[src/rtl/fpmul_seq_if.sv]
// fpmul_seq_if: operand/result handshake bundle for the sequential FP multiplier.
// Request side: in_valid/in_ready with operands a, b and rounding mode rm.
// Response side: out_valid/out_ready with product out and flags {invalid, overflow, underflow, inexact}.
interface fpmul_seq_if #(
  parameter int EXP_BIT = 8,
  parameter int MAN_BIT = 23
);
  localparam int N_BIT = 1 + EXP_BIT + MAN_BIT;

  logic             in_valid;
  logic             in_ready;
  logic [N_BIT-1:0] a;
  logic [N_BIT-1:0] b;
  logic [1:0]       rm;
  logic             out_valid;
  logic             out_ready;
  logic [N_BIT-1:0] out;
  logic [3:0]       flags;

  // Issuer side: presents operands, consumes results.
  modport master (
    output in_valid, a, b, rm, out_ready,
    input  in_ready, out_valid, out, flags
  );

  // Multiplier side.
  modport slave (
    input  in_valid, a, b, rm, out_ready,
    output in_ready, out_valid, out, flags
  );
endinterface

[src/rtl/fpmul_seq.sv]
// fpmul_seq: IEEE-style FP multiplier, radix-2 shift-add significand product, 4 rounding modes, IEEE flags.
// Latency: out_valid rises MAN_BIT+3 cycles after the accepting edge, independent of operand class.
// Backpressure: one op in flight; result held in DONE until out_ready, in_ready only in IDLE.
// Ports: clk, rst (sync active-high), io (fpmul_seq_if.slave: in_valid/in_ready/a/b/rm, out_valid/out_ready/out/flags).
module fpmul_seq #(
  parameter int EXP_BIT = 8,
  parameter int MAN_BIT = 23
) (
  input  logic        clk,
  input  logic        rst,
  fpmul_seq_if.slave  io
);
  localparam int N_BIT = 1 + EXP_BIT + MAN_BIT;
  localparam int SW    = MAN_BIT + 1;          // significand width incl. hidden bit
  localparam int PW    = 2 * SW;               // product width
  localparam int CW    = $clog2(SW + 1);
  localparam int BIAS  = (1 << (EXP_BIT - 1)) - 1;
  localparam int EMAX  = (1 << EXP_BIT) - 1;
  localparam int SUMW  = EXP_BIT + MAN_BIT + 1;

  typedef enum logic [2:0] {IDLE, MUL, NORM, ROUND, DONE} state_t;
  state_t state_q, state_d;

  logic [CW-1:0]       cnt_q;
  logic [PW-1:0]       mcand_q, acc_q;
  logic [SW-1:0]       mplier_q;
  logic                sign_q, qnan_q, invalid_q, inf_q, zero_q;
  logic [1:0]          rm_q;
  logic signed [31:0]  eexp_q, nexp_q;
  logic [MAN_BIT-1:0]  nman_q;
  logic                g_q, r_q, s_q, tiny_q;

  // ---------------- operand classification (on the live inputs, latched on accept)
  logic [EXP_BIT-1:0] ea, eb;
  logic [MAN_BIT-1:0] ma, mb;
  logic a_nan, b_nan, a_snan, b_snan, a_inf, b_inf, a_zero, b_zero;
  logic signed [31:0] eexp_in;

  always_comb begin
    ea      = io.a[N_BIT-2 -: EXP_BIT];
    eb      = io.b[N_BIT-2 -: EXP_BIT];
    ma      = io.a[MAN_BIT-1:0];
    mb      = io.b[MAN_BIT-1:0];
    a_nan   = (&ea) & (|ma);
    b_nan   = (&eb) & (|mb);
    a_snan  = a_nan & ~ma[MAN_BIT-1];
    b_snan  = b_nan & ~mb[MAN_BIT-1];
    a_inf   = (&ea) & ~(|ma);
    b_inf   = (&eb) & ~(|mb);
    a_zero  = ~(|ea) & ~(|ma);
    b_zero  = ~(|eb) & ~(|mb);
    // Denormals use exponent 1 with hidden bit 0.
    eexp_in = $signed(32'(ea) + 32'(ea == '0) + 32'(eb) + 32'(eb == '0) - 32'(BIAS));
  end

  // ---------------- normalisation of the raw product
  logic [31:0]        lead, sh;
  logic signed [31:0] e_n, sh_raw, e_c;
  logic [PW-1:0]      pn, shifted;
  logic               lost, tiny;

  always_comb begin
    lead = '0;
    for (int i = 0; i < PW; i++) begin
      if (acc_q[i]) lead = 32'(i);
    end
    // Binary point of the product sits below bit 2*MAN_BIT.
    e_n    = eexp_q + $signed(lead) - $signed(32'(2 * MAN_BIT));
    pn     = acc_q << (32'(PW - 1) - lead);
    tiny   = (e_n < 1);
    sh_raw = 32'sd1 - e_n;
    sh     = '0;
    if (tiny) sh = (sh_raw > $signed(32'(PW))) ? 32'(PW) : 32'(sh_raw);
    shifted = pn >> sh;
    lost    = |(pn & ~({PW{1'b1}} << sh));
    // A tiny result's exponent field is its (post-shift) hidden bit, i.e. 0.
    e_c     = tiny ? $signed(32'(shifted[PW-1])) : e_n;
  end

  // ---------------- rounding and result assembly
  logic            pre_ovf, inc, ovf, grs, inexact, to_inf;
  logic [SUMW-1:0] sum;
  logic [N_BIT-1:0] res;
  logic [3:0]      flg;

  always_comb begin
    grs     = g_q | r_q | s_q;
    unique case (rm_q)
      2'd0:    inc = g_q & (r_q | s_q | nman_q[0]);
      2'd1:    inc = 1'b0;
      2'd2:    inc = sign_q & grs;
      default: inc = ~sign_q & grs;
    endcase
    pre_ovf = (nexp_q >= $signed(32'(EMAX)));
    // Mantissa carry-out ripples straight into the exponent field.
    sum     = {1'b0, nexp_q[EXP_BIT-1:0], nman_q} + SUMW'(inc);
    ovf     = pre_ovf | (sum[SUMW-1 -: EXP_BIT+1] >= (EXP_BIT+1)'(EMAX));
    inexact = grs | ovf;
    to_inf  = (rm_q == 2'd0) | ((rm_q == 2'd3) & ~sign_q) | ((rm_q == 2'd2) & sign_q);
    res     = {sign_q, sum[SUMW-2:0]};
    flg     = {1'b0, ovf, tiny_q & inexact, inexact};
    if (ovf) begin
      res = to_inf ? {sign_q, {EXP_BIT{1'b1}}, {MAN_BIT{1'b0}}}
                   : {sign_q, EXP_BIT'(EMAX - 1), {MAN_BIT{1'b1}}};
    end
    if (qnan_q) begin
      res = {1'b0, {EXP_BIT{1'b1}}, 1'b1, {(MAN_BIT-1){1'b0}}};
      flg = {invalid_q, 3'b000};
    end else if (inf_q) begin
      res = {sign_q, {EXP_BIT{1'b1}}, {MAN_BIT{1'b0}}};
      flg = '0;
    end else if (zero_q) begin
      res = {sign_q, {(N_BIT-1){1'b0}}};
      flg = '0;
    end
  end

  // ---------------- FSM
  always_ff @(posedge clk) begin
    if (rst) state_q <= IDLE;
    else     state_q <= state_d;
  end

  always_comb begin
    state_d      = state_q;
    io.in_ready  = 1'b0;
    io.out_valid = 1'b0;
    unique case (state_q)
      IDLE: begin
        io.in_ready = 1'b1;
        if (io.in_valid) state_d = MUL;
      end
      MUL:   if (cnt_q == CW'(MAN_BIT)) state_d = NORM;
      NORM:  state_d = ROUND;
      ROUND: state_d = DONE;
      DONE: begin
        io.out_valid = 1'b1;
        if (io.out_ready) state_d = IDLE;
      end
      default: state_d = IDLE;
    endcase
  end

  // ---------------- datapath
  always_ff @(posedge clk) begin
    if (rst) begin
      cnt_q <= '0; mcand_q <= '0; mplier_q <= '0; acc_q <= '0;
      sign_q <= 1'b0; qnan_q <= 1'b0; invalid_q <= 1'b0; inf_q <= 1'b0; zero_q <= 1'b0;
      rm_q <= '0; eexp_q <= '0; nexp_q <= '0; nman_q <= '0;
      g_q <= 1'b0; r_q <= 1'b0; s_q <= 1'b0; tiny_q <= 1'b0;
      io.out <= '0; io.flags <= '0;
    end else begin
      unique case (state_q)
        IDLE: if (io.in_valid) begin
          mcand_q   <= PW'({|ea, ma});
          mplier_q  <= {|eb, mb};
          acc_q     <= '0;
          cnt_q     <= '0;
          rm_q      <= io.rm;
          sign_q    <= io.a[N_BIT-1] ^ io.b[N_BIT-1];
          eexp_q    <= eexp_in;
          qnan_q    <= a_nan | b_nan | (a_inf & b_zero) | (b_inf & a_zero);
          invalid_q <= a_snan | b_snan | (a_inf & b_zero) | (b_inf & a_zero);
          inf_q     <= a_inf | b_inf;
          zero_q    <= a_zero | b_zero;
        end
        MUL: begin
          if (mplier_q[0]) acc_q <= acc_q + mcand_q;
          mcand_q  <= mcand_q << 1;
          mplier_q <= mplier_q >> 1;
          cnt_q    <= cnt_q + 1'b1;
        end
        NORM: begin
          nexp_q <= e_c;
          nman_q <= shifted[PW-2 -: MAN_BIT];
          g_q    <= shifted[PW-2-MAN_BIT];
          r_q    <= shifted[PW-3-MAN_BIT];
          s_q    <= (|shifted[PW-4-MAN_BIT:0]) | lost;
          tiny_q <= tiny;
        end
        ROUND: begin
          io.out   <= res;
          io.flags <= flg;
        end
        default: ;
      endcase
    end
  end
endmodule

[src/flat_wrapper.sv]
// flat-port wrapper written by rule: the top's interface ports become plain ports
module fpmul_seq_flat 
#(
  parameter int EXP_BIT = 8,
  parameter int MAN_BIT = 23
)
  (clk, rst, io_in_valid, io_a, io_b, io_rm, io_out_ready, io_in_ready, io_out_valid, io_out, io_flags);
  fpmul_seq_if #(.EXP_BIT(EXP_BIT), .MAN_BIT(MAN_BIT)) io_i ();
  input  logic clk;
  input  logic rst;
  input wire logic [$bits(io_i.in_valid)-1:0] io_in_valid;
  input wire logic [$bits(io_i.a)-1:0] io_a;
  input wire logic [$bits(io_i.b)-1:0] io_b;
  input wire logic [$bits(io_i.rm)-1:0] io_rm;
  input wire logic [$bits(io_i.out_ready)-1:0] io_out_ready;
  output wire logic [$bits(io_i.in_ready)-1:0] io_in_ready;
  output wire logic [$bits(io_i.out_valid)-1:0] io_out_valid;
  output wire logic [$bits(io_i.out)-1:0] io_out;
  output wire logic [$bits(io_i.flags)-1:0] io_flags;
  assign io_i.in_valid = io_in_valid;
  assign io_i.a = io_a;
  assign io_i.b = io_b;
  assign io_i.rm = io_rm;
  assign io_i.out_ready = io_out_ready;
  assign io_in_ready = io_i.in_ready;
  assign io_out_valid = io_i.out_valid;
  assign io_out = io_i.out;
  assign io_flags = io_i.flags;
  fpmul_seq #(.EXP_BIT(EXP_BIT), .MAN_BIT(MAN_BIT)) u_core (.clk(clk), .rst(rst), .io(io_i));
endmodule
[config.mk]
export PLATFORM = ihp-sg13g2
export DESIGN_NAME = fpmul_seq_flat
export DESIGN_NICKNAME = d
export VERILOG_FILES = /design/src/rtl/fpmul_seq_if.sv /design/src/rtl/fpmul_seq.sv /design/src/flat_wrapper.sv
export SDC_FILE = /design/constraint.sdc
export NUM_CORES = 1
export LEC_CHECK = 0
export ABC_AREA = 1
export BUFFER_PORTS_ARGS = -buffer_cell sg13g2_buf_2
export CELL_PAD_IN_SITES_DETAIL_PLACEMENT = 1
export CELL_PAD_IN_SITES_GLOBAL_PLACEMENT = 1
export CORE_AREA = 18 18 347 350
export DETAILED_ROUTE_END_ITERATION = 16
export DIE_AREA = 0 0 365 368
export PLACE_DENSITY = 0.74
export SLEW_MARGIN = 0
export SYNTH_ARGS = -nofsm -noshare
export SYNTH_HDL_FRONTEND = slang
export SYNTH_SLANG_ARGS = --single-unit
[constraint.sdc]
create_clock -name clk -period 4.25 [get_ports clk]
set_clock_uncertainty 0.1 [all_clocks]
set_input_delay 0.85 -clock clk [delete_from_list [all_inputs] [get_ports clk]]
set_output_delay 0.85 -clock clk [all_outputs]
set_load 0.05 [all_outputs]
==> results of run 1 <==
[cell type report]
class	count	area, µm²
Fill cell	8351	60600
Multi-Input combinational cell	2326	21700
Inverter	342	2020
Sequential cell	238	11700
Clock inverter	1	7.26
Timing Repair Buffer	944	8440
Clock buffer	41	1860
Tie cell	238	1730
[worst max-delay path: cells and delay by family, from the launching register on]
family                    cells  cell delay, ns
DFF                           1            0.21
buffers and inverters         8            0.71
xor gates and xnor gates      1            0.09
AOI/OAI and AO/OA             4            0.35
and+or+nand+nor              58            3.48
[stage by stage]
stage	instance area [µm²]	utilization (%)	setup WS (ns)	std cells	hold slack [ns]
2_1_floorplan	39200	-	0.00664	3372	0.157
3_3_place_gp	42500	39.4	-0.516	3900	0.170
3_5_place_dp	42500	39.4	-0.626	3901	0.172
4_1_cts	45600	42.3	-0.470	4037	0.181
5_1_grt	47400	43.9	-1.24	4130	0.192
6_report	47400	43.9	-0.785	4130	0.179
[worst min-delay path by stage]
stage / startpoint / end / depth (start not counted)
3_5_place_dp: u_core.nexp_q[23]$_SDFFE_PP0P_ / u_core.nexp_q[23]$_SDFFE_PP0P_ / 2
2_1_floorplan: u_core.nexp_q[12]$_SDFFE_PP0P_ / u_core.nexp_q[12]$_SDFFE_PP0P_ / 2
3_3_place_gp: u_core.nexp_q[29]$_SDFFE_PP0P_ / u_core.nexp_q[29]$_SDFFE_PP0P_ / 2
4_1_cts: u_core.nexp_q[23]$_SDFFE_PP0P_ / u_core.nexp_q[23]$_SDFFE_PP0P_ / 2
6_report: u_core.nexp_q[11]$_SDFFE_PP0P_ / u_core.nexp_q[11]$_SDFFE_PP0P_ / 2
5_1_grt: u_core.nexp_q[16]$_SDFFE_PP0P_ / u_core.nexp_q[16]$_SDFFE_PP0P_ / 2
[timing repair]
item / in CTS / in global routing
gates resized for setup: 140 / 214
setup buffers: 102 / 115
pin swaps: 83 / 168
endpoints found under the setup margin: 73 / 91
[sequential cells by signal (all words and copies together) (netlist names)]
| name | cells |
|---|---|
| u_core.acc_q | 48 |
| u_core.mcand_q | 48 |
| u_core.io.out | 32 |
| u_core.nexp_q | 30 |
| u_core.mplier_q | 24 |
| u_core.nman_q | 23 |
| u_core.eexp_q | 10 |
| u_core.cnt_q | 5 |
| u_core.io.flags | 4 |
| u_core.state_q | 3 |
| u_core.rm_q | 2 |
| u_core.g_q | 1 |
| u_core.inf_q | 1 |
| u_core.invalid_q | 1 |
| u_core.qnan_q | 1 |
| u_core.r_q | 1 |
| u_core.s_q | 1 |
| u_core.sign_q | 1 |
| u_core.tiny_q | 1 |
| u_core.zero_q | 1 |
[cells in the final DEF, fill, tap and decap left out, types with 48 or more instances in the layout]
cell / Yosys / routed
nor2_1: 260 / 250
dfrbpq_1: 238 / 234
inv_1: 316 / 295
buf_8: 55 / 52
a21oi_1: 263 / 221
a21oi_2: 9 / 51
o21ai_1: 275 / 275
nand2_2: 61 / 191
nand2b_1: 52 / 51
nand3_1: 259 / 259
mux2_1: 50 / 50
buf_1: 130 / 683
nand2_1: 722 / 592
tiehi: 1 / 238
buf_16: 4 / 48
buf_2: 13 / 183
[metal layers]
layer / vias up / wire length [µm]
Metal1: 12200 / -
Metal2: 10900 / 58100
Metal3: 563 / 40600
Metal4: 10 / 4650
Metal5: - / 94
[logic make-up (layout without fill, tap and decap cells)]
group | count (synthesis) | after routing | share of synthesized area (%)
simple gates | 1586 | 1586 | 35.0
compound gates | 640 | 640 | 16.4
buf+inv | 570 | 1328 | 13.0
flops | 238 | 238 | 31.1
xor+xnor | 50 | 50 | 1.94
mux | 50 | 50 | 2.42
other cells | 1 | 238 | 0.0194
[power breakdown]
group / internal, W / total [W] / switching [W]
sequential: 0.00321 / 0.00326 / 0.0000528
combinational: 0.00270 / 0.00643 / 0.00373
clock: 0.00140 / 0.00213 / 0.000719
==> Flow_metrics.wiki, run 1 <==
{| class="wikitable"
! Metric !! Value
|-
| Outcome || finished with violations
|-
| Violations in the final reports || negative setup slack
|-
| CP Capture Type || flip-flop
|-
| Synthesized area divided by synthesized cell count || 11.9 µm²
|-
| Commonest register cell after synthesis || dfrbpq_1
|-
| Overall routed net length || around 100000 µm
|-
| Via count of the first global-routing pass || around 24000
|-
| TritonRoute pass-1 iters || 7
|-
| Worst setup slack for register-to-register paths || -0.78 ns
|-
| Maximum fanout along the worst path || 8
|-
| TritonCTS clock tree || built
|-
| Area of the mapped netlist || approximately 0.037 mm²
|-
| Library cell with the highest instance count after synthesis || nand2_1
|-
| Chip width || approximately 370 µm
|-
| Global-route Metal4 utilization || 0.223%
|-
| Top cells by count, synth || nand2_1 (722), inv_1 (316), o21ai_1 (275)
|-
| Data arrival time at the worst-slack endpoint || 5.08 ns
|-
| Maximum clock frequency || roughly 0.20 GHz
|-
| Number of well-tap cells placed || 0
|-
| Clock latency reported for the late side of the worst-skew pair || 0.29 ns
|-
| Worst voltage drop across the vdd grid || 7.35 mV
|-
| Slew Viols, Final || 0
|-
| Critical Path Start Type || flip-flop
|-
| Total leakage power || 3560 nW
|-
| Total die area || around 0.13 mm²
|-
| Final Net Count || 4199
|-
| Area leader, netlist || dfrbpq_1
|-
| Detailed-route wire length per cell || 25.1 µm
|-
| Antenna Violating Nets Remaining || 0
|-
| Clock-pin transition on the worst setup and hold timing paths || 0.02 ns
|-
| Vias per inst || about 5.7
|-
| Number of antenna violations at the first check in global routing || 0
|-
| Root Driver || buf_16
|-
| Maximum number of pins on one net before global-route repair || 9
|-
| Distinct cell type count after synthesis || 41
|-
| Global-route track usage on Metal3 || 13.9%
|-
| Global-route wire length before repair || 154000 µm
|-
| CTS sink cnt || 238
|-
| Flip-flop and latch count after synthesis || between 200 and 250
|-
| Violation count after the first detailed-route iteration || approximately 1300
|-
| Fraction of layout instances using a drive strength above 1 || ~16%
|-
| Core Rows || 87
|-
| Class of the most critical setup path || flip-flop to flip-flop
|-
| Buffer levels on the longest clock path || 3
|-
| Leading post-synthesis cells by cell area || dfrbpq_1 (31%), nand2_1 (14%), o21ai_1 (6.7%)
|-
| Die Y-Extent || 368 µm
|-
| Port Buffer Count || 107
|-
| Max stage delay on crit path || 0.21 ns
|-
| Slack of the critical path || -0.785 ns
|-
| Sum of net half-perimeters after detailed placement || ~80000 µm
|-
| Relative slew margins || a little over four fifths
|-
| Synth warnings || 1
|-
| Number of I/O pins || 108
|-
| Floorplan core area || 0.108 mm²
|-
| Last element of the critical path || u_core.s_q$_SDFFE_PP0P_
|-
| Worst r2r dst || u_core.s_q$_SDFFE_PP0P_
|-
| RD Place Congestion || about 0.52
|-
| Post-route clock period utilization || 118%
|-
| Final antenna diode count || 0
|-
| Fraction of synthesized cell area taken by the top area cell type || a little under a third
|-
| Drc violations || 0
|-
| Total negative slack for setup checks || -22.89 ns
|-
| Aggregate global-route resource usage || 9.42%
|-
| Initial Util || 34.7%
|-
| Cell repeated most along the worst path || nand2_2
|-
| Tot Pwr || 0.0118 W
|-
| Most crowded layer after global routing || Metal2
|-
| Cells after synthesis || ~3100
|-
| Global route overflow || 0
|-
| Setup-violating endpoint count in the final report || 76
|-
| Max-capacitance violation count || 0
|-
| Number of max-fanout violations in the final report || 0
|-
| CTS H-tree lvls || 3
|-
| Minimum clock period after layout || 5.03 ns
|-
| Power Density || 249 mW/mm²
|-
| Metal2 usage || approximately a quarter
|-
| R2R cell count || 71
|-
| Slew @ Worst Pin || 0.388 ns
|-
| Sequential fraction of the synthesis area || between 30% and 40%
|-
| Total via count after detailed routing || between 20000 and 25000
|-
| RSZ-0062 raised after global routing || true
|-
| Final Hold Vio Count || 0
|-
| Quantity of hold-fixing buffers added after cts || 0
|-
| Startpoint of the lowest-slack register-to-register path || u_core.acc_q[2]$_SDFFE_PP0P_
|-
| Worst min-delay path class || flip-flop to flip-flop
|-
| CTS buffer count || 39
|-
| Crit path required time || approximately 4.3 ns
|-
| Critical Path Slowest Stage Cell || dfrbpq_2
|-
| Launch point of the worst path || u_core.acc_q[2]$_SDFFE_PP0P_
|-
| Layout area overhead || 26.7%
|}
No activity file was read; power rests on OpenSTA's default activity.
==> run 2: changes to the inputs <==
ABC_AREA = not set   (was 1)
CORE_AREA = 18 18 354 357   (was 18 18 347 350)
DIE_AREA = 0 0 372 375   (was 0 0 365 368)
GPL_TIMING_DRIVEN = 0   (was not set)
PLACE_DENSITY = 0.72   (was 0.74)
REMOVE_ABC_BUFFERS = 1   (was not set)
==> run 2 against run 1 <==
  * The flow still finishes with violations (negative setup slack)
  * Setup slack improved by 0.57 ns
  * Combinational power decreased by 46%
  * Maximum frequency increased by 13%
  * First-iteration DRC count increased by 15%
  * Synthesized area increased by 4.6%
  * Non-clock buffer count decreased by 364
  * Sequential share of layout area increased by 1.5 points
  * Count of clock-buffer cells in the layout unchanged
  * Cell area decreased by 5.4%
  * Largest cell class unchanged
==> Flow_metrics.wiki, run 2 <==
{| class="wikitable"
! Metric !! Value
|-
| Outcome || finished with violations
|-
| Violations in the final reports || negative setup slack
|-
| Quantity of hold-fixing buffers added after cts || 0
|-
| Total leakage power || 4130 nW
|-
| Final Net Count || roughly 3400
|-
| Tot Pwr || 0.00898 W
|-
| Violation count after the first detailed-route iteration || 1458
|-
| Slew Viols, Final || 0
|-
| Critical Path Start Type || flip-flop
|-
| Sum of net half-perimeters after detailed placement || 85600 µm
|-
| Area leader, netlist || dfrbpq_1
|-
| Cells after synthesis || 2943
|-
| Number of max-fanout violations in the final report || 0
|-
| Aggregate global-route resource usage || 10.0%
|-
| Drc violations || 0
|-
| Clock share of power || 23.9%
|-
| Layout area overhead || 14.5%
|-
| Logic pwr share || 38.9%
|-
| CTS sink cnt || 238
|-
| Final Hold Vio Count || 0
|-
| Slew @ Worst Pin || 0.527 ns
|-
| Worst voltage drop across the vdd grid || 6.01 mV
|-
| Slack of the critical path || -0.218 ns
|-
| Fraction of synthesized cell area taken by the top area cell type || 29.8%
|-
| Distinct cell type count after synthesis || 37
|-
| Final antenna diode count || 0
|-
| Buffer levels on the longest clock path || 3
|-
| Relative slew margins || 79.0%
|-
| Class of the most critical setup path || flip-flop to flip-flop
|-
| Synthesized area divided by synthesized cell count || approximately 13 µm²
|-
| Data arrival time at the worst-slack endpoint || between 4 and 5 ns
|-
| Top cells by count, synth || nor2_1 (432), buf_1 (346), dfrbpq_1 (238)
|-
| Final instance area || 0.0449 mm²
|-
| Clock latency reported for the late side of the worst-skew pair || 0.28 ns
|-
| Maximum fanout along the worst path || 8
|-
| Maximum clock frequency || 0.224 GHz
|-
| Minimum clock period after layout || 4.47 ns
|-
| Fraction of layout instances using a drive strength above 1 || 10.4%
|-
| Total via count after detailed routing || 22500
|-
| TritonRoute pass-1 iters || 5
|-
| Chip width || about 370 µm
|-
| Power Density || 200 mW/mm²
|-
| Initial Util || 34.7%
|-
| RD Place Congestion || 0.488
|-
| Antenna Violating Nets Remaining || 0
|-
| Area of the mapped netlist || just under 0.04 mm²
|-
| Sequential fraction of the synthesis area || between 20 and 30%
|-
| Critical Path Slowest Stage Cell || nor4_2
|-
| Max-capacitance violation count || 0
|-
| CTS H-tree lvls || 3
|-
| WHS || 0.170 ns
|-
| Port Buffer Count || between 100 and 150
|-
| CTS buffer count || 39
|-
| Number of well-tap cells placed || 0
|-
| Setup-violating endpoint count in the final report || 1
|-
| TritonCTS clock tree || built
|-
| Library cell with the highest instance count after synthesis || nor2_1
|-
| Leading registers by flop count || u_core.acc_q x48, u_core.mcand_q x48, u_core.io.out x32
|-
| Switching power || 0.00279 W
|-
| Synth warnings || 1
|-
| Maximum number of pins on one net before global-route repair || 9
|-
| Global route overflow || 0
|-
| CP Capture Type || flip-flop
|-
| Internal power of the cells || 0.00618 W
|-
| RSZ-0062 raised after global routing || true
|-
| Flip-flop and latch count after synthesis || about 240
|-
| Leading post-synthesis cells by cell area || dfrbpq_1 (30%), nor2_1 (8.0%), mux2_1 (7.7%)
|-
| Root Driver || buf_16
|-
| Largest delay contributor family on the critical path || compound AO/OA/AOI/OAI gates
|-
| Detailed-route wire length per cell || 32.5 µm
|-
| Via count of the first global-routing pass || 23000
|-
| Share of total power in sequential cells || 37.2%
|-
| Core Rows || 89
|-
| Overall routed net length || 110000 µm
|-
| Post-route clock period utilization || 105%
|-
| Clock-pin transition on the worst setup and hold timing paths || 0.03 ns
|-
| Number of I/O pins || 108
|-
| Fraction of power spent switching nets || 31.1%
|-
| Total negative slack for setup checks || -0.218 ns
|-
| Number of antenna violations at the first check in global routing || 2
|-
| Max stage delay on crit path || 0.25 ns
|-
| Critical path buffer and inverter count || 7
|-
| Crit path required time || between 4 and 5 ns
|-
| Vias per inst || 6.65
|-
| Global-route wire length before repair || 167000 µm
|-
| Commonest non-fill, non-tap cell in the layout || nor2_1
|-
| Commonest register cell after synthesis || dfrbpq_1
|-
| Floorplan core area || 0.113 mm²
|-
| Total die area || 0.140 mm²
|-
| Standard cell area after detailed placement || 0.0409 mm²
|-
| Worst min-delay path class || flip-flop to flip-flop
|-
| Cell repeated most along the worst path || a221oi_1
|-
| Most frequent cells in the layout || nor2_1 (427), buf_1 (354), tiehi (238)
|-
| Die Y-Extent || 375 µm
|}
## run 2: cell count changes after synthesis, moves of 117 or more
cell and change:
mux2_1 +117, inv_1 -228, nor2_1 +172, buf_1 +216, nand3_1 -187, nand2_1 -510
## run 2: timing repair
item / 4_1_cts / 5_1_grt
gates resized for setup: 214 / 37
pin swaps: 59 / 39
setup buffers: 126 / 39
endpoints found under the setup margin: 49 / 43
## run 2: kinds of logic (layout without fill, tap and decap cells)
family                 after synthesis  after routing  share of synthesized area, %
other                                1            238                        0.0185
flip-flops                         238            238                          29.8
buffers and inverters              513            710                          9.86
AND/OR/NAND/NOR                   1208           1208                          26.3
multiplexers                       218            218                          12.7
XOR/XNOR                           119            119                          4.41
AO/OA/AOI/OAI                      646            646                          17.0
## run 2: layout make-up
cell class                 instances  area [µm²]
clock buffer                      41        1860
inverter                          88         481
multi-input combinational       2191       23900
fill                            8333       68000
sequential                       238       11700
tie                              238        1730
timing repair buffer             580        5210
clock inverter                     1        7.26
## run 2: path summary, 6_finish.rpt
| check | start | to | slack, ns | depth (start not counted) |
|---|---|---|---|---|
| max reg2reg | u_core.acc_q[42]$_SDFFE_PP0P_ | u_core.s_q$_SDFFE_PP0P_ | -0.22 | 26 |
| min reg2reg | u_core.nexp_q[30]$_SDFFE_PP0P_ | u_core.nexp_q[30]$_SDFFE_PP0P_ | 0.17 | 1 |
| min | u_core.nexp_q[30]$_SDFFE_PP0P_ | u_core.nexp_q[30]$_SDFFE_PP0P_ | 0.17 | 1 |
| max | u_core.acc_q[42]$_SDFFE_PP0P_ | u_core.s_q$_SDFFE_PP0P_ | -0.22 | 26 |
## run 2: power groups by stage
stage / registers (W) / clock network [W] / logic [W]
after floorplan: 0.00335 / 0 / 0.00220
after global placement: 0.00338 / 0 / 0.00303
after CTS: 0.00334 / 0.00216 / 0.00333
after global routing: 0.00335 / 0.00226 / 0.00372
final: 0.00334 / 0.00214 / 0.00350
after detailed placement: 0.00336 / 0 / 0.00302
## run 2: per-layer routing
metal	GRT usage [%]	vias to the layer above	wire [µm]
Metal4	0.706	19	6600
Metal3	15.7	809	47300
Metal5	0	-	166
Metal1	-	11000	-
Metal2	24.5	10600	55600
## run 2: per-stage QoR
step,util (%),worst slack (ns),cells
finish,39.7,-0.218,3377
global route,39.7,-0.463,3377
detailed placement,36.2,-2.05,3197
CTS,39.4,-0.0404,3342
global placement,34.1,-5.56,2862
floorplan,-,-1.91,2755
